This run uses the IHP SG13G2 PDK with a modified .lib file. The gates' delay, capacitance and power values were changed, so the results differ from those of the original IHP SG13G2. The other PDK files (.lef, .gds, wire RC) are unchanged.

**src/rtl/easyaxi_slv_pkg.sv**
```systemverilog
// Shared types and constants for the EasyAXI read slave: R response codes and FSM states.
// Bus widths come from the AXI_ADDR_WIDTH / AXI_DATA_WIDTH macros (defaulted here if unset).
`ifndef AXI_ADDR_WIDTH
`define AXI_ADDR_WIDTH 32
`endif
`ifndef AXI_DATA_WIDTH
`define AXI_DATA_WIDTH 32
`endif

package easyaxi_slv_pkg;

    localparam logic [1:0] AXI_RESP_OKAY   = 2'b00;
    localparam logic [1:0] AXI_RESP_DECERR = 2'b11;

    // Latency counter is wide enough for RD_LAT up to 255
    localparam int SLV_CNT_W = 8;

    typedef enum logic [1:0] {
        SLV_IDLE = 2'd0,
        SLV_WAIT = 2'd1,
        SLV_RESP = 2'd2
    } slv_state_e;

endpackage

```
**src/rtl/easyaxi_slv_fifo.sv**
```systemverilog
// In-order request queue for the read slave; head entry is visible on dout without a pop.
// Pushes while full and pops while empty are ignored.
module easyaxi_slv_fifo #(
    parameter int WIDTH = 32,
    parameter int DEPTH = 4
) (
    input  logic             clk,
    input  logic             rst_n,
    input  logic             push,
    input  logic             pop,
    input  logic [WIDTH-1:0] din,
    output logic [WIDTH-1:0] dout,
    output logic             full,
    output logic             empty
);

    localparam int PTR_W = (DEPTH > 1) ? $clog2(DEPTH) : 1;
    localparam int CNT_W = $clog2(DEPTH + 1);

    logic [WIDTH-1:0] mem [DEPTH];
    logic [PTR_W-1:0] wr_ptr_reg;
    logic [PTR_W-1:0] rd_ptr_reg;
    logic [CNT_W-1:0] count_reg;
    logic             do_push;
    logic             do_pop;

    assign full    = (count_reg == CNT_W'(DEPTH));
    assign empty   = (count_reg == '0);
    assign do_push = push & ~full;
    assign do_pop  = pop & ~empty;
    assign dout    = mem[rd_ptr_reg];

    always_ff @(posedge clk) begin
        if (do_push) begin
            mem[wr_ptr_reg] <= din;
        end
    end

    // Pointers wrap naturally because DEPTH is a power of two
    always_ff @(posedge clk or negedge rst_n) begin
        if (!rst_n) begin
            wr_ptr_reg <= '0;
            rd_ptr_reg <= '0;
            count_reg  <= '0;
        end else begin
            if (do_push) begin
                wr_ptr_reg <= wr_ptr_reg + PTR_W'(1);
            end
            if (do_pop) begin
                rd_ptr_reg <= rd_ptr_reg + PTR_W'(1);
            end
            case ({do_push, do_pop})
                2'b10:   count_reg <= count_reg + CNT_W'(1);
                2'b01:   count_reg <= count_reg - CNT_W'(1);
                default: count_reg <= count_reg;
            endcase
        end
    end

endmodule

```
**src/rtl/easyaxi_slv.sv**
```systemverilog
// EasyAXI read slave: queues AR addresses, waits RD_LAT cycles, returns one R beat per request.
// Optional address decode error response is enabled with the EASYAXI_SLV_DECERR_EN macro.
`ifndef AXI_ADDR_WIDTH
`define AXI_ADDR_WIDTH 32
`endif
`ifndef AXI_DATA_WIDTH
`define AXI_DATA_WIDTH 32
`endif

module easyaxi_slv
    import easyaxi_slv_pkg::*;
#(
    parameter int                         FIFO_DEPTH   = 4,
    parameter int                         RD_LAT       = 2,
    parameter logic [`AXI_DATA_WIDTH-1:0] DATA_PATTERN = 'h5A5A5A5A,
    parameter logic [`AXI_ADDR_WIDTH-1:0] ADDR_LIMIT   = 'h100
) (
    input  logic                       clk,
    input  logic                       rst_n,
    input  logic                       axi_slv_arvalid,
    output logic                       axi_slv_arready,
    input  logic [`AXI_ADDR_WIDTH-1:0] axi_slv_araddr,
    output logic                       axi_slv_rvalid,
    input  logic                       axi_slv_rready,
    output logic [`AXI_DATA_WIDTH-1:0] axi_slv_rdata,
    output logic [1:0]                 axi_slv_rresp
);

    localparam int AW = `AXI_ADDR_WIDTH;
    localparam int DW = `AXI_DATA_WIDTH;
    localparam logic [SLV_CNT_W-1:0] LAT_LOAD = SLV_CNT_W'(RD_LAT);

    slv_state_e           state_reg, state_next;
    logic [SLV_CNT_W-1:0] cnt_reg, cnt_next;
    logic [AW-1:0]        addr_reg, addr_next;
    logic [DW-1:0]        rdata_reg, rdata_next;
    logic [1:0]           rresp_reg, rresp_next;

    logic                 fifo_push;
    logic                 fifo_pop;
    logic [AW-1:0]        fifo_dout;
    logic                 fifo_full;
    logic                 fifo_empty;

    logic [AW-1:0]        resp_addr;
    logic [DW-1:0]        addr_ext;
    logic [DW-1:0]        resp_data;
    logic [1:0]           resp_code;

    assign axi_slv_arready = ~fifo_full;
    assign fifo_push       = axi_slv_arvalid & ~fifo_full;

    easyaxi_slv_fifo #(
        .WIDTH (AW),
        .DEPTH (FIFO_DEPTH)
    ) u_fifo (
        .clk   (clk),
        .rst_n (rst_n),
        .push  (fifo_push),
        .pop   (fifo_pop),
        .din   (axi_slv_araddr),
        .dout  (fifo_dout),
        .full  (fifo_full),
        .empty (fifo_empty)
    );

    // With zero latency the response is formed straight from the queue head
    assign resp_addr = (state_reg == SLV_IDLE) ? fifo_dout : addr_reg;

    for (genvar gi = 0; gi < DW; gi++) begin : g_addr_ext
        if (gi < AW) begin : g_bit
            assign addr_ext[gi] = resp_addr[gi];
        end else begin : g_zero
            assign addr_ext[gi] = 1'b0;
        end
    end

`ifdef EASYAXI_SLV_DECERR_EN
    logic decerr;
    assign decerr    = (resp_addr >= ADDR_LIMIT);
    assign resp_code = decerr ? AXI_RESP_DECERR : AXI_RESP_OKAY;
    assign resp_data = decerr ? '0 : (addr_ext ^ DATA_PATTERN);
`else
    assign resp_code = AXI_RESP_OKAY;
    assign resp_data = addr_ext ^ DATA_PATTERN;
`endif

    always_ff @(posedge clk or negedge rst_n) begin
        if (!rst_n) begin
            state_reg <= SLV_IDLE;
            cnt_reg   <= '0;
            addr_reg  <= '0;
            rdata_reg <= '0;
            rresp_reg <= AXI_RESP_OKAY;
        end else begin
            state_reg <= state_next;
            cnt_reg   <= cnt_next;
            addr_reg  <= addr_next;
            rdata_reg <= rdata_next;
            rresp_reg <= rresp_next;
        end
    end

    always_comb begin
        state_next = state_reg;
        cnt_next   = cnt_reg;
        addr_next  = addr_reg;
        rdata_next = rdata_reg;
        rresp_next = rresp_reg;
        fifo_pop   = 1'b0;
        case (state_reg)
            SLV_IDLE: begin
                if (!fifo_empty) begin
                    fifo_pop  = 1'b1;
                    addr_next = fifo_dout;
                    if (RD_LAT == 0) begin
                        state_next = SLV_RESP;
                        rdata_next = resp_data;
                        rresp_next = resp_code;
                    end else begin
                        cnt_next   = LAT_LOAD;
                        state_next = SLV_WAIT;
                    end
                end
            end
            SLV_WAIT: begin
                cnt_next = cnt_reg - SLV_CNT_W'(1);
                if (cnt_reg == SLV_CNT_W'(1)) begin
                    state_next = SLV_RESP;
                    rdata_next = resp_data;
                    rresp_next = resp_code;
                end
            end
            SLV_RESP: begin
                if (axi_slv_rready) begin
                    state_next = SLV_IDLE;
                end
            end
            default: state_next = SLV_IDLE;
        endcase
    end

    assign axi_slv_rvalid = (state_reg == SLV_RESP);
    assign axi_slv_rdata  = rdata_reg;
    assign axi_slv_rresp  = rresp_reg;

endmodule

```
**config.mk**
```make
export PLATFORM = ihp-sg13g2
export DESIGN_NAME = easyaxi_slv
export DESIGN_NICKNAME = d
export VERILOG_FILES = /design/src/rtl/easyaxi_slv_pkg.sv /design/src/rtl/easyaxi_slv_fifo.sv /design/src/rtl/easyaxi_slv.sv
export SDC_FILE = /design/constraint.sdc
export NUM_CORES = 1
export LEC_CHECK = 0
export BUFFER_PORTS_ARGS = -buffer_cell sg13g2_buf_2
export CAP_MARGIN = 10
export CORE_MARGIN = 24
export CORE_UTILIZATION = 61
export CTS_CLUSTER_DIAMETER = 50
export DETAILED_ROUTE_END_ITERATION = 12
export LIB_FILES = /design/modified/sg13g2_stdcell_typ_1p20V_25C.lib
export PLACE_DENSITY = 0.84
export RECOVER_POWER = 100
export SLEW_MARGIN = 20
export SYNTH_ARGS = -nofsm -noshare
export SYNTH_HDL_FRONTEND = slang
export SYNTH_HIERARCHICAL = 1
export SYNTH_SLANG_ARGS = --single-unit
```
**constraint.sdc**
```tcl
create_clock -name clk -period 6.3 [get_ports clk]
set_input_delay 0.63 -clock clk [delete_from_list [all_inputs] [get_ports clk]]
set_output_delay 0.63 -clock clk [all_outputs]
set_load 0.05 [all_outputs]
```
**ihp-sg13g2_excerpts/config.mk**
```make
# From ihp-sg13g2/config.mk (excerpt)
# A value set with ?= is a default, which the design's own settings replace.
export DONT_USE_CELLS += \
sg13g2_lgcp_1 \
sg13g2_sighold \
sg13g2_slgcp_1 \
sg13g2_dfrbp_2
export IO_PLACER_V ?= Metal2
export IO_PLACER_H ?= Metal3
export MIN_ROUTING_LAYER    ?= Metal2
export MAX_ROUTING_LAYER    ?= Metal5
```
**ihp-sg13g2_excerpts/tech.lef**
```lef
# From ihp-sg13g2/lef/sg13g2_tech.lef (excerpt)
LAYER Metal2
  TYPE ROUTING ;
  DIRECTION VERTICAL ;
  PITCH 0.48 ;
  WIDTH 0.20 ;
END Metal2
LAYER Metal3
  TYPE ROUTING ;
  DIRECTION HORIZONTAL ;
  PITCH 0.42 ;
  WIDTH 0.20 ;
END Metal3
LAYER Metal4
  TYPE ROUTING ;
  DIRECTION VERTICAL ;
  PITCH 0.48 ;
  WIDTH 0.20 ;
END Metal4
LAYER Metal5
  TYPE ROUTING ;
  DIRECTION HORIZONTAL ;
  PITCH 0.42 ;
  WIDTH 0.20 ;
END Metal5
# From ihp-sg13g2/lef/sg13g2_stdcell.lef (excerpt)
SITE CoreSite
  CLASS CORE ;
  SIZE 0.48 BY 3.78 ;
END CoreSite
```
**ihp-sg13g2_excerpts/setRC.tcl**
```tcl
# From ihp-sg13g2/setRC.tcl (excerpt)
# kohm/um and pF/um, for estimates until the routed wires are extracted.
set_layer_rc -layer Metal2 -resistance 2.53519E-03 -capacitance 1.69121E-04
set_layer_rc -layer Metal3 -resistance 1.54329E-03 -capacitance 1.82832E-04
set_layer_rc -layer Metal4 -resistance 6.31424E-04 -capacitance 1.66454E-04
set_layer_rc -layer Metal5 -resistance 6.84051E-04 -capacitance 8.57431E-05
set_wire_rc -signal -resistance 2.07259E-03 -capacitance 1.73072E-04
set_wire_rc -clock -resistance 2.48603E-03 -capacitance 1.44812E-04
```
**ihp-sg13g2_excerpts/modified/cells.lib**
```liberty
/* Modified .lib (not the original IHP SG13G2 values) */
/* An excerpt, not the whole library; the values are the modified ones that the flow read. It holds,
   for a selection of cell families, the type with the most instances after synthesis (run 1). Some
   cells of the worst setup path after layout (run 1) are included. Delay tables are given for some
   arcs of that path, cut to the rows and columns near its slews and loads. Of an arc's conditions,
   only those that set its delay on the path are kept. Further tables are examples, with their first
   few index points only. Other cells, attributes and tables are omitted. */
/* /design/modified/sg13g2_stdcell_typ_1p20V_25C.lib (modified) */
library (sg13g2_stdcell_typ_1p20V_25C) {
  delay_model : table_lookup;
  capacitive_load_unit (1,pf);
  leakage_power_unit : "1pW";
  time_unit : "1ns";
  voltage_unit : "1V";
  nom_voltage : 1.2;
  power_lut_template (POWER_7x7ds1) {
    variable_1 : input_transition_time;
    variable_2 : total_output_net_capacitance;
  }
  lu_table_template (TIMING_DELAY_7x7ds1) {
    variable_1 : input_net_transition;
    variable_2 : total_output_net_capacitance;
  }
  power_lut_template (passive_POWER_7x1ds1) {
    variable_1 : input_transition_time;
  }
  cell (sg13g2_a21oi_1) {
    area : 9.072;
    cell_leakage_power : 90.4368;
    pin (Y) {
      direction : "output";
      function : "!((A1*A2)+B1)";
      max_capacitance : 0.3;
      timing () {
        related_pin : "A1";
        timing_sense : negative_unate;
        timing_type : combinational;
        cell_rise (TIMING_DELAY_7x7ds1) {
          index_1 ("0.0186, 0.0966, 0.174");
          index_2 ("0.001, 0.0234, 0.039");
          values ( \
            "0.0497248, 0.189425, 0.28486", \
            "0.0770067, 0.223832, 0.319716", \
            "0.0919408, 0.252759, 0.349864" \
          );
        }
      }
    }
    pin (A1) {
      direction : "input";
      capacitance : 0.00229058;
    }
    pin (A2) {
      direction : "input";
      capacitance : 0.00231761;
    }
    pin (B1) {
      direction : "input";
      capacitance : 0.0021875;
    }
  }
  cell (sg13g2_and2_1) {
    area : 9.072;
    cell_leakage_power : 228.433;
    pin (X) {
      direction : "output";
      function : "(A*B)";
      max_capacitance : 0.3;
      timing () {
        related_pin : "B";
        timing_sense : positive_unate;
        timing_type : combinational;
        cell_fall (TIMING_DELAY_7x7ds1) {
          index_1 ("0.0186, 0.0966, 0.174");
          index_2 ("0.001, 0.0234");
          values ( \
            "0.0725049, 0.139199", \
            "0.114892, 0.18292", \
            "0.142617, 0.212236" \
          );
        }
      }
    }
    pin (A) {
      direction : "input";
      capacitance : 0.00172894;
    }
    pin (B) {
      direction : "input";
      capacitance : 0.00172456;
    }
  }
  cell (sg13g2_buf_1) {
    area : 7.2576;
    pin (X) {
      direction : "output";
      function : "A";
      max_capacitance : 0.3;
      timing () {
        related_pin : "A";
        timing_sense : positive_unate;
        timing_type : combinational;
        cell_rise (TIMING_DELAY_7x7ds1) {
          index_1 ("0.3294, 0.6408, 1.263, 2.5074");
          index_2 ("0.039, 0.0648");
          values ( \
            "0.374203, 0.483051", \
            "0.444018, 0.552728", \
            "0.544469, 0.652311", \
            "0.68929, 0.798494" \
          );
        }
      }
    }
    pin (A) {
      direction : "input";
      capacitance : 0.00172018;
    }
  }
  cell (sg13g2_buf_8) {
    area : 23.5872;
    cell_leakage_power : 824.301;
    pin (X) {
      direction : "output";
      function : "A";
      max_capacitance : 2.4;
      internal_power () {
        related_pin : "A";
        rise_power (POWER_7x7ds1) {
          index_1 ("0.0186, 0.0966");
          index_2 ("0.001, 0.1872, 0.312");
          values ( \
            "0.0479778, 0.053465, 0.0537425", \
            "0.0470327, 0.0508296, 0.0521425" \
          );
        }
      }
    }
    pin (A) {
      direction : "input";
      capacitance : 0.00650999;
    }
  }
  cell (sg13g2_dfrbpq_1) {
    area : 48.9888;
    cell_leakage_power : 428.833;
    pin (Q) {
      direction : "output";
      function : "IQ";
      max_capacitance : 0.3;
      timing () {
        related_pin : "CLK";
        timing_sense : non_unate;
        timing_type : rising_edge;
        cell_rise (TIMING_DELAY_7x7ds1) {
          index_1 ("0.0186, 0.0966");
          index_2 ("0.001, 0.0234");
          values ( \
            "0.161001, 0.228203", \
            "0.199699, 0.267493" \
          );
        }
      }
    }
    pin (CLK) {
      direction : "input";
      capacitance : 0.00243732;
      internal_power () {
        rise_power (passive_POWER_7x1ds1) {
          index_1 ("0.0186, 0.0966");
          values ( \
            "0.00994212, 0.00959445" \
          );
        }
      }
    }
    pin (D) {
      direction : "input";
      capacitance : 0.00124927;
    }
    pin (RESET_B) {
      direction : "input";
      capacitance : 0.00447626;
    }
    ff (IQ,IQN) {
      clear : "RESET_B'";
      clocked_on : "CLK";
      next_state : "D";
    }
  }
  cell (sg13g2_inv_1) {
    area : 5.4432;
    cell_leakage_power : 74.9738;
    pin (Y) {
      direction : "output";
      function : "!(A)";
      max_capacitance : 0.3;
      timing () {
        related_pin : "A";
        timing_sense : negative_unate;
        timing_type : combinational;
        cell_fall (TIMING_DELAY_7x7ds1) {
          index_1 ("0.174, 0.3294, 0.6408");
          index_2 ("0.001, 0.0234, 0.039");
          values ( \
            "0.0987973, 0.297714, 0.384497", \
            "0.125377, 0.397566, 0.509518", \
            "0.16183, 0.54506, 0.696749" \
          );
        }
      }
    }
    pin (A) {
      direction : "input";
      capacitance : 0.00189252;
    }
  }
  cell (sg13g2_mux2_1) {
    area : 18.144;
    cell_leakage_power : 270.973;
    pin (X) {
      direction : "output";
      function : "(!S*A0)+(S*A1)";
      max_capacitance : 0.3;
      timing () {
        related_pin : "S";
        timing_sense : negative_unate;
        timing_type : combinational;
        when : "(A0 * !A1)";
        cell_fall (TIMING_DELAY_7x7ds1) {
          index_1 ("0.3294, 0.6408");
          index_2 ("0.001, 0.0234");
          values ( \
            "0.241685, 0.312944", \
            "0.28989, 0.361176" \
          );
        }
      }
      internal_power () {
        related_pin : "S";
        rise_power (POWER_7x7ds1) {
          index_1 ("0.0186, 0.0966");
          index_2 ("0.001, 0.0234");
          values ( \
            "0.0123444, 0.012862", \
            "0.0122202, 0.0127116" \
          );
        }
      }
    }
    pin (A0) {
      direction : "input";
      capacitance : 0.00272494;
    }
    pin (A1) {
      direction : "input";
      capacitance : 0.00282692;
    }
    pin (S) {
      direction : "input";
      capacitance : 0.0049493;
    }
  }
  cell (sg13g2_nand2_1) {
    area : 7.2576;
    cell_leakage_power : 134.868;
    pin (Y) {
      direction : "output";
      function : "!(A*B)";
      max_capacitance : 0.3;
      timing () {
        related_pin : "A";
        timing_sense : negative_unate;
        timing_type : combinational;
        cell_rise (TIMING_DELAY_7x7ds1) {
          index_1 ("0.0186, 0.0966");
          index_2 ("0.001, 0.0234, 0.039");
          values ( \
            "0.025217, 0.0964149, 0.144407", \
            "0.0485132, 0.143759, 0.193463" \
          );
        }
      }
    }
    pin (A) {
      direction : "input";
      capacitance : 0.00196243;
    }
    pin (B) {
      direction : "input";
      capacitance : 0.00202512;
    }
  }
  cell (sg13g2_nor2_1) {
    area : 7.2576;
    cell_leakage_power : 112.776;
    pin (Y) {
      direction : "output";
      function : "!(A+B)";
      max_capacitance : 0.3;
    }
    pin (A) {
      direction : "input";
      capacitance : 0.00291905;
    }
    pin (B) {
      direction : "input";
      capacitance : 0.0028023;
    }
  }
  cell (sg13g2_nor2b_1) {
    area : 9.072;
    pin (Y) {
      direction : "output";
      function : "!(A+!B_N)";
      max_capacitance : 0.3;
      timing () {
        related_pin : "A";
        timing_sense : negative_unate;
        timing_type : combinational;
        cell_rise (TIMING_DELAY_7x7ds1) {
          index_1 ("0.0186, 0.0966, 0.174");
          index_2 ("0.0234, 0.039, 0.0648");
          values ( \
            "0.300878, 0.462278, 0.727828", \
            "0.364014, 0.525621, 0.792179", \
            "0.423876, 0.588031, 0.853837" \
          );
        }
      }
    }
    pin (A) {
      direction : "input";
      capacitance : 0.00280654;
    }
    pin (B_N) {
      direction : "input";
      capacitance : 0.00217529;
    }
  }
  cell (sg13g2_o21ai_1) {
    area : 9.072;
    cell_leakage_power : 131.706;
    pin (Y) {
      direction : "output";
      function : "!((A1+A2)*B1)";
      max_capacitance : 0.3;
      timing () {
        related_pin : "A1";
        timing_sense : negative_unate;
        timing_type : combinational;
        cell_rise (TIMING_DELAY_7x7ds1) {
          index_1 ("0.0186, 0.0966");
          index_2 ("0.001, 0.0234");
          values ( \
            "0.0888992, 0.297424", \
            "0.126813, 0.340523" \
          );
        }
      }
    }
    pin (A1) {
      direction : "input";
      capacitance : 0.00286582;
    }
    pin (A2) {
      direction : "input";
      capacitance : 0.00283951;
    }
    pin (B1) {
      direction : "input";
      capacitance : 0.00272819;
    }
  }
  cell (sg13g2_or3_1) {
    area : 12.7008;
    cell_leakage_power : 181.665;
    pin (X) {
      direction : "output";
      function : "(A+B+C)";
      max_capacitance : 0.3;
      timing () {
        related_pin : "A";
        timing_sense : positive_unate;
        timing_type : combinational;
        cell_rise (TIMING_DELAY_7x7ds1) {
          index_1 ("0.0186, 0.0966, 0.174");
          index_2 ("0.001, 0.0234");
          values ( \
            "0.0781132, 0.159958", \
            "0.127585, 0.209907", \
            "0.161219, 0.244863" \
          );
        }
      }
    }
    pin (A) {
      direction : "input";
      capacitance : 0.00199756;
    }
    pin (B) {
      direction : "input";
      capacitance : 0.00194628;
    }
    pin (C) {
      direction : "input";
      capacitance : 0.00185037;
    }
  }
  cell (sg13g2_tiehi) {
    area : 7.2576;
    cell_leakage_power : 70.26;
    pin (L_HI) {
      direction : "output";
      function : "1";
    }
  }
  cell (sg13g2_xnor2_1) {
    area : 14.5152;
    cell_leakage_power : 272.674;
    pin (Y) {
      direction : "output";
      function : "!(A^B)";
      max_capacitance : 0.3;
      timing () {
        related_pin : "A";
        timing_sense : non_unate;
        timing_type : combinational;
        cell_rise (TIMING_DELAY_7x7ds1) {
          index_1 ("0.0186, 0.0966");
          index_2 ("0.001, 0.0234, 0.039");
          values ( \
            "0.0854019, 0.292672, 0.433865", \
            "0.128642, 0.343175, 0.48494" \
          );
        }
      }
    }
    pin (A) {
      direction : "input";
      capacitance : 0.00528448;
    }
    pin (B) {
      direction : "input";
      capacitance : 0.00478301;
    }
  }
}
```
(results with the modified .lib)
* Cells and area after synthesis (run 1), for the excerpt's cell types *
instances and area
  cell type                      number  total area (sq um)
  dfrbpq_1                       209     10,238.7
  mux2_1                         179     3,247.8
  o21ai_1                        25      226.8
  nand2_1                        23      166.9
  inv_1                          20      108.9
  buf_8                          11      259.5
  buf_1                          8       58.1
  nor2_1                         8       58.1
  nor2b_1                        6       54.4
  a21oi_1                        5       45.4
  and2_1                         4       36.3
  xnor2_1                        2       29.0
  or3_1                          2       25.4
  tiehi                          1       7.3
  types not in the excerpt (21)  93      2,253.5
  all cells                      596     16,815.9

* Slew, load and delay along the final worst setup path (run 1) *
With extracted wires. A load is pins plus wire; the timer also models wire resistance, so a delay can differ from the table's value at that load.

launch
  kind = reg-to-reg
  launch clock arrival = 0.4427 ns

arc by arc
  cell type  pins      transitions   input wire delay (ns)  input slew (ns)  fanout  load (pF)  arc delay (ns)
  dfrbpq_1   CLK to Q  rise to rise  0.0000                 0.0363           2       0.0102     0.1973
  nor2_1     A to Y    rise to fall  0.0002                 0.0523           2       0.0070     0.0942
  and2_1     B to X    fall to fall  0.0001                 0.0666           5       0.0220     0.1616
  nor2b_1    A to Y    fall to rise  0.0004                 0.0914           7       0.0253     0.3791
  inv_1      A to Y    rise to fall  0.0003                 0.3956           4       0.0170     0.3440
  nor4_1     B to Y    fall to rise  0.0003                 0.2728           8       0.0555     1.4841
  buf_1      A to X    rise to rise  0.0010                 1.7034           8       0.0540     0.6581
  buf_1      A to X    rise to rise  0.0010                 0.3553           8       0.0554     0.4484
  mux2_1     S to X    rise to fall  0.0013                 0.3506           1       0.0044     0.2557

at the end point
  arrival time = 4.4696 ns
  required time = 6.6178 ns
  setup slack = 2.1482 ns

(results with the modified .lib)
==> results of run 1 <==
==> where the power goes <==
group / internal (µW) / switching (µW) / total (µW)
Sequential: 2430 / 243 / 2670
Combinational: 1030 / 608 / 1640
Clock: 1190 / 360 / 1550
==> synth_stat cells (all sizes together), types with 4 or more instances <==
library cell	number
a21o	4
and2	4
nand2	23
nor2b	6
buf	45
nor3	5
nand2b	5
a21oi	6
nor2	9
mux4	32
dfrbpq	209
mux2	179
o21ai	25
nor4	4
inv	22
==> area by class of cell <==
class                      instances  area (µm²)  area share
clock buffer                      49        1825     0.09329
clock inverter                     2       21.77    0.001113
inverter                          22       119.8    0.006120
multi-input combinational        318        5449      0.2785
sequential                       209       10240      0.5233
tie                              130       943.5     0.04822
timing repair buffer             125       968.9     0.04952
==> per-layer routing <==
metal / part of all wire / global-route usage / up-vias / routed length, µm
Metal1: - / - / 2706 / -
Metal2: 0.55 / 0.2070 / 2506 / 15080
Metal3: 0.43 / 0.1216 / 99 / 11630
Metal5: 0.00026 / 0 / - / 7
Metal4: 0.018 / 0.0009750 / 2 / 484
==> cells by family (layout without fill, tap and decap cells) <==
family | count (synthesis) | after routing | share of synthesized area
other | 2 | 130 | 0.0008632
DFF | 209 | 209 | 0.6089
buffers and inverters | 67 | 198 | 0.06398
and+or+nand+nor | 68 | 68 | 0.03712
xor gates and xnor gates | 4 | 4 | 0.003453
muxes | 211 | 211 | 0.2656
AOI/OAI and AO/OA | 35 | 35 | 0.02007
==> per-stage QoR <==
stage	hold slack [ns]	instances	power [µW]	cell area, µm²	util
finish	0.3281	855	5859	19570	0.7269
global placement	0.3147	804	4270	17830	0.6624
floorplan	0.2986	724	4090	17740	-
detailed placement	0.3212	804	4339	17830	0.6624
global route	0.3404	855	6065	19570	0.7269
CTS	0.3312	855	5912	19680	0.7310
==> worst paths after layout <==
kind	to	slack, ns	cells after the start
setup / recovery	u_fifo/mem[0][23]$_DFFE_PP_	2.15	8
hold / removal	axi_slv_rdata[5]$_DFFE_PN0P_	0.33	1
setup reg to reg	u_fifo/mem[0][23]$_DFFE_PP_	2.15	8
hold reg to reg	axi_slv_rdata[5]$_DFFE_PN0P_	0.33	1
max in group asynchronous	addr_reg[7]$_DFFE_PN0P_	4.17	5
min in group asynchronous	addr_reg[19]$_DFFE_PN0P_	0.61	1
==> results.py, run 1 <==
metrics = {
    "setup_path": {
        "crit_start": "u_fifo/count_reg[0]$_DFFE_PN0P_",
        "slowest_delay_ns": 1.48,
        "r2r_start": "u_fifo/count_reg[0]$_DFFE_PN0P_",
        "required_ns": 6.62,
        "endpoint_kind": "register",
        "crit_slowest_cell": "nor4_1",
        "crit_family": "simple AND/OR/NAND/NOR gates",
        "crit_chain": "nor2_1 -> and2_1 -> nor2b_1 -> inv_1 -> nor4_1 -> buf_1 -> buf_1 -> mux2_1",
        "worst_ep_arrival_time_ns": 4.47,
        "start_kind": "register",
        "path_common_cell": "buf_1",
        "worstPathMaxFanout": 8,
        "path_buf_inv": 3,
        "critPathKind": "reg -> reg",
    },
    "sta": {
        "finalSetupViolCount": 0,
        "fin_crit_ns": 4.152,
        "grt_setup_unrepaired": "no",
        "finalMaxSlewViolations": 0,
        "finalCritPeriodShare": 0.6590,
        "finalSetupTns_ns": 0,
        "finalHoldViolations": 0,
        "layout_setup_ws_ns": 2.148,
        "skew_ns": 0.01052,
        "tightest_slew_ns": 1.703,
        "drv_fanout": 0,
        "relSlewSlack": 0.3207,
        "max_freq_mhz": 240.9,
    },
    "die": {
        "die_h_um": 214.0,
        "die_width_um": 214.0,
        "start_util": 0.6247,
        "design.die.area_mm2": 0.04581,
        "taps": 0,
        "core-area_mm2": 0.02692,
        "row_count": 43,
        "ios": 72,
    },
    "global_route": {
        "grt_pass1_vias": 5840,
        "grt_max_degree": 9,
        "grt_first_pass_wirelength_um": 42040,
        "grt_usage": 0.08000,
        "overflow": 0,
        "antenna_found_initial": 0,
    },
    "yosys": {
        "ys.flop_type": "dfrbpq_1",
        "synth_area_per_cell_um2": 28.21,
        "synth_area_mm2": 0.01682,
        "syn_inst": 596,
        "ys_seq_area_frac": 0.6089,
        "ys_types": 35,
        "yosys_warnings": 4,
        "synth_top_area_frac": 0.6089,
        "ys_seq_elements": 209,
        "synth_top_cell_by_area": "dfrbpq_1",
        "synth_area_leaders": "dfrbpq_1, mux2_1, mux4_1, buf_16, buf_8",
    },
    "run_status": {
        "outcome": "complete, no violations",
    },
    "clocking": {
        "path_clk_slew_ns": 0.04,
        "cts_setup_buffers": 0,
        "cts_inserted_buffers": 39,
        "cts_tree": "built",
        "holdBufCountCts": 0,
        "clockBufferDepth": 3,
        "clockRootBuffer": "buf_8",
        "cts.htree.levels": 3,
        "clock_latency_ns": 0.44,
        "cts.sinks": 209,
        "cts_resized": 0,
    },
    "cells_and_area": {
        "drive_gt1_frac": 0.09942,
        "final_cell_mix": "dfrbpq_1, mux2_1, tiehi, buf_1, buf_2",
        "largest_reg_flops": 128,
        "num_antenna_cells": 0,
        "syn2layout_area_growth_pct": 16.36,
        "layout.nets": 881,
        "final_common_cell": "dfrbpq_1",
        "num-fill-cells": 1069,
    },
    "routing": {
        "num_vias": 5313,
        "drt_iter0_drc": 171,
        "drc": 0,
        "wirelength_um": 27210,
        "routedWlPerCell_um": 31.82,
        "dr.pass1.iters": 4,
        "avgViaCountPerCell": 6.214,
        "drtAntennaViolNets": 0,
    },
    "hold_path": {
        "min_path_type": "reg -> reg",
        "hp-start": "axi_slv_rdata[5]$_DFFE_PN0P_",
    },
    "placed_design": {
        "place.port_buffers": 69,
        "gp_congestion": 0.5186,
        "post-place-ws_ns": 2.838,
        "hpwl_um": 19680,
    },
    "power_and_ir_drop": {
        "p_leak_uw": 0.6997,
        "vdd_drop_max_v": 0.002652,
        "power.density_mw_per_mm2": 299.5,
    },
    "run": {
        "maxCapViolCount": 0,
    },
}
(Power assumes the default switching activity.)
==> inputs of run 2 (changes only) <==
Settings changed: CORE_UTILIZATION 61 to 53, PLACE_DENSITY 0.84 to 0.78.
Clock period 6.3 ns to 3.6 ns, I/O delays scaled along.
(results with the modified .lib)
==> results.py, run 2 (synthesis results as in run 1) <==
metrics = {
    "placed_design": {
        "gp_congestion": 0.4989,
        "hpwl_um": 20220,
        "post-place-ws_ns": 0.8357,
        "place.port_buffers": 69,
    },
    "run": {
        "maxCapViolCount": 0,
    },
    "sta": {
        "max_freq_mhz": 346.1,
        "finalCritPeriodShare": 0.8027,
        "skew_ns": 0.007367,
        "finalHoldViolations": 0,
        "finalMaxSlewViolations": 0,
        "drv_fanout": 0,
        "finalSetupViolCount": 0,
        "relSlewSlack": 0.6574,
        "layout_setup_ws_ns": 0.7105,
        "tightest_slew_ns": 0.8590,
        "finalSetupTns_ns": 0,
        "grt_setup_unrepaired": "no",
        "fin_crit_ns": 2.890,
    },
    "cells_and_area": {
        "syn2layout_area_growth_pct": 14.92,
        "final_common_cell": "dfrbpq_1",
        "largest_reg_flops": 128,
        "layout.nets": 884,
        "drive_gt1_frac": 0.09006,
        "num_antenna_cells": 0,
        "final_cell_mix": "dfrbpq_1, mux2_1, tiehi, buf_1, buf_2",
        "num-fill-cells": 1402,
    },
    "setup_path": {
        "required_ns": 3.93,
        "worst_ep_arrival_time_ns": 3.21,
        "crit_chain": "nor2_1 -> and2_1 -> nor2b_1 -> nand2_1 -> nor3_1 -> buf_1 -> buf_1 -> mux2_1",
        "slowest_delay_ns": 0.73,
        "path_common_cell": "buf_1",
        "worstPathMaxFanout": 7,
        "crit_slowest_cell": "nor3_1",
        "endpoint_kind": "register",
        "path_buf_inv": 2,
        "start_kind": "register",
        "ff2ff_setup_slack_ns": 0.71,
        "critPathKind": "reg -> reg",
        "crit_family": "simple AND/OR/NAND/NOR gates",
    },
    "routing": {
        "routedWlPerCell_um": 30.76,
        "wl_metal4_um": 440,
        "drtAntennaViolNets": 0,
        "wl_metal2_um": 14710,
        "dr_wl_metal3_um": 11150,
        "avgViaCountPerCell": 6.028,
        "wirelength_um": 26300,
        "drt_iter0_drc": 188,
        "drc": 0,
        "dr.pass1.iters": 4,
        "num_vias": 5154,
    },
    "clocking": {
        "cts_resized": 0,
        "clockBufferDepth": 3,
        "cts_tree": "built",
        "holdBufCountCts": 0,
        "cts_setup_buffers": 0,
        "cts.sinks": 209,
        "path_clk_slew_ns": 0.04,
        "cts_inserted_buffers": 33,
        "clockRootBuffer": "buf_8",
        "clock_latency_ns": 0.45,
        "cts.htree.levels": 2,
    },
    "die": {
        "start_util": 0.5431,
        "die_h_um": 226.1,
        "ios": 72,
        "core-area_mm2": 0.03096,
        "die_width_um": 226.1,
        "taps": 0,
        "design.die.area_mm2": 0.05113,
        "row_count": 46,
    },
    "global_route": {
        "overflow": 0,
        "grt_first_pass_wirelength_um": 41050,
        "antenna_found_initial": 0,
        "grt_usage": 0.06862,
        "grt_pass1_vias": 5657,
        "grt_max_degree": 9,
    },
    "power_and_ir_drop": {
        "p_leak_uw": 1.015,
        "vdd_drop_max_v": 0.008767,
        "power.density_mw_per_mm2": 506.1,
    },
    "hold_path": {
        "min_path_type": "in -> reg",
    },
    "run_status": {
        "outcome": "complete, no violations",
    },
}
## run 2: metrics by stage
step	total power [µW]	utilization	area [µm²]	std cells	hold WS [ns]
global route	10170	0.6241	19330	855	0.07580
detailed placement	7610	0.5781	17900	813	0.3211
global placement	7483	0.5781	17900	813	0.3125
CTS	9898	0.6274	19430	855	0.08403
finish	9781	0.6241	19330	855	0.1128
floorplan	7157	-	17740	724	0.2986
## run 2: worst paths after layout
check / from / endpoint / cells after the start
setup reg to reg: u_fifo/count_reg[0]$_DFFE_PN0P_ / u_fifo/mem[2][23]$_DFFE_PP_ / 8
min in group asynchronous: rst_n / cnt_reg[0]$_DFFE_PN0P_ / 1
hold reg to reg: axi_slv_rdata[2]$_DFFE_PN0P_ / axi_slv_rdata[2]$_DFFE_PN0P_ / 1
max in group asynchronous: rst_n / addr_reg[12]$_DFFE_PN0P_ / 4
hold / removal: axi_slv_rready / state_reg[1]$_DFFE_PN0P_ / 2
setup / recovery: u_fifo/count_reg[0]$_DFFE_PN0P_ / u_fifo/mem[2][23]$_DFFE_PP_ / 8
## run 2: final cells by class
class	instances	area, µm²	area share
sequential	209	10240	0.5298
multi-input combinational	318	5460	0.2825
clock buffer	40	1508	0.07802
timing repair buffer	134	1034	0.05352
tie	130	943.5	0.04882
inverter	22	119.8	0.006197
clock inverter	2	21.77	0.001127
## run 2: power by group
group / switching [µW] / total [µW] / internal [µW]
combinational: 1040 / 2850 / 1810
clock: 570 / 2280 / 1710
sequential: 406 / 4650 / 4240
total: 2020 / 9780 / 7760
## run 2: metal layers
layer	up-vias	part of all wire	global-route usage
Metal3	75	0.42	0.1053
Metal5	-	0	0
Metal2	2358	0.56	0.1770
Metal1	2721	-	-
Metal4	0	0.017	0
==> inputs of run 3 (changes only) <==
Settings changed: ABC_AREA from default to 1, CORE_UTILIZATION 53 to 60, PLACE_DENSITY 0.78 to 0.82.
Clock period 3.6 ns to 2.8 ns, I/O delays scaled along.
(results with the modified .lib)
==> results.py, run 3 <==
metrics = {
    "setup_path": {
        "endpoint_kind": "register",
        "worst_ep_arrival_time_ns": 2.73,
        "required_ns": 3.10,
        "r2r_cells": 13,
        "ff2ff_setup_slack_ns": 0.36,
        "r2r_start": "u_fifo/count_reg[0]$_DFFE_PN0P_",
        "worstPathMaxFanout": 8,
        "start_kind": "register",
        "critPathKind": "reg -> reg",
        "reg2reg_to": "u_fifo/mem[0][5]$_DFFE_PP_",
    },
    "routing": {
        "wl_metal2_um": 16140,
        "highest_layer": "Metal4",
        "dr_wl_metal3_um": 13580,
        "routedWlPerCell_um": 22.19,
        "wirelength_um": 30710,
        "drtAntennaViolNets": 0,
        "wl_metal4_um": 991,
        "dr.pass1.iters": 5,
        "drt_iter0_drc": 508,
        "avgViaCountPerCell": 5.570,
        "drc": 0,
        "num_vias": 7709,
    },
    "yosys": {
        "synth_area_per_cell_um2": 16.51,
        "ys_seq_area_frac": 0.5685,
        "yosys_warnings": 4,
        "synth_top_cell_by_area": "dfrbpq_1",
        "synth_area_mm2": 0.01801,
        "ys_types": 25,
        "synth.most_common_cell": "nand2_1",
        "ys.flop_type": "dfrbpq_1",
        "synth_common_cells": "nand2_1, dfrbpq_1, o21ai_1",
        "synth_area_leaders": "dfrbpq_1, nand2_1, o21ai_1, a21oi_1, inv_1",
        "syn_inst": 1091,
        "synth_top_area_frac": 0.5685,
        "ys_seq_elements": 209,
    },
    "sta": {
        "layout_setup_ws_ns": 0.3613,
        "fin_crit_ns": 2.439,
        "finalSetupTns_ns": 0,
        "skew_ns": 0.01076,
        "max_freq_mhz": 410.1,
        "relSlewSlack": 0.8455,
        "finalHoldViolations": 0,
        "tightest_slew_ns": 0.3875,
        "grt_setup_unrepaired": "no",
        "finalCritPeriodShare": 0.8710,
        "drv_fanout": 0,
        "finalSetupViolCount": 0,
        "finalMaxSlewViolations": 0,
    },
    "cells_and_area": {
        "num_antenna_cells": 0,
        "syn2layout_area_growth_pct": 16.98,
        "drive_gt1_frac": 0.07153,
        "final_common_cell": "nand2_1",
        "final_util": 0.7167,
        "final_cell_mix": "nand2_1, dfrbpq_1, o21ai_1, buf_1, tiehi",
        "layout.nets": 1406,
        "largest_reg_flops": 128,
    },
    "clocking": {
        "cts_inserted_buffers": 39,
        "cts_tree": "built",
        "clockRootBuffer": "buf_8",
        "cts.htree.levels": 3,
        "clock_latency_ns": 0.44,
        "path_clk_slew_ns": 0.04,
        "holdBufCountCts": 0,
        "cts_resized": 0,
        "cts.sinks": 209,
        "cts_setup_buffers": 0,
        "clockBufferDepth": 3,
    },
    "power_and_ir_drop": {
        "p_switching_uw": 3146,
        "power.density_mw_per_mm2": 598.6,
        "p_total_uw": 12610,
        "p_leak_uw": 0.7700,
        "pwr-share-seq": 0.451,
        "netSwitchingFraction": 0.2495,
        "vdd_drop_max_v": 0.01043,
        "p_clk_frac": 0.291,
        "p_int_uw": 9463,
        "combPwrFrac": 0.258,
    },
    "die": {
        "row_count": 45,
        "taps": 0,
        "die_h_um": 221.3,
        "design.die.area_mm2": 0.04895,
        "start_util": 0.6127,
        "die_width_um": 221.3,
        "core-area_mm2": 0.02939,
        "ios": 72,
    },
    "hold_path": {
        "hold_path_end": "state_reg[1]$_DFFE_PN0P_",
        "hp-start": "axi_slv_rready",
        "min_path_type": "in -> reg",
        "hold_depth": 2,
    },
    "placed_design": {
        "place.port_buffers": 69,
        "hpwl_um": 23330,
        "post-place-ws_ns": 0.6473,
        "gp_congestion": 0.5219,
    },
    "global_route": {
        "overflow": 0,
        "grt_first_pass_wirelength_um": 48820,
        "grt_pass1_vias": 7732,
        "grt_max_degree": 9,
        "antenna_found_initial": 0,
        "grt_usage": 0.08384,
    },
    "run": {
        "maxCapViolCount": 0,
    },
    "run_status": {
        "outcome": "complete, no violations",
    },
}
-- run 3: critical path: stages (launching register included) --
cell	delay, ns
dfrbpq_1	0.22
inv_1	0.12
nand3_1	0.10
inv_1	0.08
inv_1	0.10
nand2_1	0.06
inv_1	0.12
inv_1	0.13
a21oi_1	0.19
nand3_1	0.34
buf_1	0.32
buf_1	0.17
buf_1	0.20
o21ai_1	0.16
-- run 3: worst max path at each step --
stage / start / end / slack (ns) / cells after the start
finish: u_fifo/count_reg[0]$_DFFE_PN0P_ / u_fifo/mem[0][5]$_DFFE_PP_ / 0.36 / 13
global route: u_fifo/count_reg[0]$_DFFE_PN0P_ / u_fifo/mem[0][8]$_DFFE_PP_ / 0.15 / 13
floorplan: u_fifo/count_reg[0]$_DFFE_PN0P_ / u_fifo/mem[1][10]$_DFFE_PP_ / 0.96 / 13
global placement: u_fifo/count_reg[0]$_DFFE_PN0P_ / u_fifo/mem[1][8]$_DFFE_PP_ / 0.79 / 14
detailed placement: u_fifo/count_reg[0]$_DFFE_PN0P_ / u_fifo/mem[1][12]$_DFFE_PP_ / 0.65 / 13
CTS: u_fifo/count_reg[0]$_DFFE_PN0P_ / u_fifo/mem[0][5]$_DFFE_PP_ / 0.55 / 13
-- run 3: through the flow --
step / cells / area [µm²] / hold slack, ns
finish: 1384 / 21070 / 0.05800
global placement: 1329 / 19190 / 0.2857
detailed placement: 1329 / 19190 / 0.2892
global route: 1384 / 21070 / 0.03305
floorplan: 1219 / 18940 / 0.2773
CTS: 1384 / 21160 / 0.04162
-- run 3: final cells by class --
class / count / area [µm²]
Fill cell: 1311 / 8326
Sequential cell: 209 / 10240
Tie cell: 130 / 943.5
Clock buffer: 54 / 1960
Multi-Input combinational cell: 704 / 5946
Inverter: 103 / 578.8
Timing Repair Buffer: 183 / 1390
Clock inverter: 1 / 10.89
-- run 3: power by group through the flow --
stage,logic (µW),clock network (µW),registers (µW)
finish,3260,3670,5680
global route,3670,3790,5770
CTS,3330,3680,5690
detailed placement,3280,0,5720
global placement,3150,0,5690
floorplan,2380,0,5870
-- run 3: kinds of logic (layout without fill, tap and decap cells) --
kind of cell              Yosys count  after routing  share of synthesized area
and+or+nand+nor                   400            400                     0.1640
muxes                              18             18                    0.01814
DFF                               209            209                     0.5685
AOI/OAI and AO/OA                 283            283                     0.1460
buffers and inverters             176            341                     0.1000
xor gates and xnor gates            3              3                   0.002418
other                               2            130                  0.0008060
-- run 3: per-layer routing --
| metal | global-route usage | up-vias |
|---|---|---|
| Metal1 | - | 4139 |
| Metal2 | 0.2068 | 3372 |
| Metal3 | 0.1355 | 198 |
| Metal4 | 0.0004539 | 0 |
| Metal5 | 0 | - |
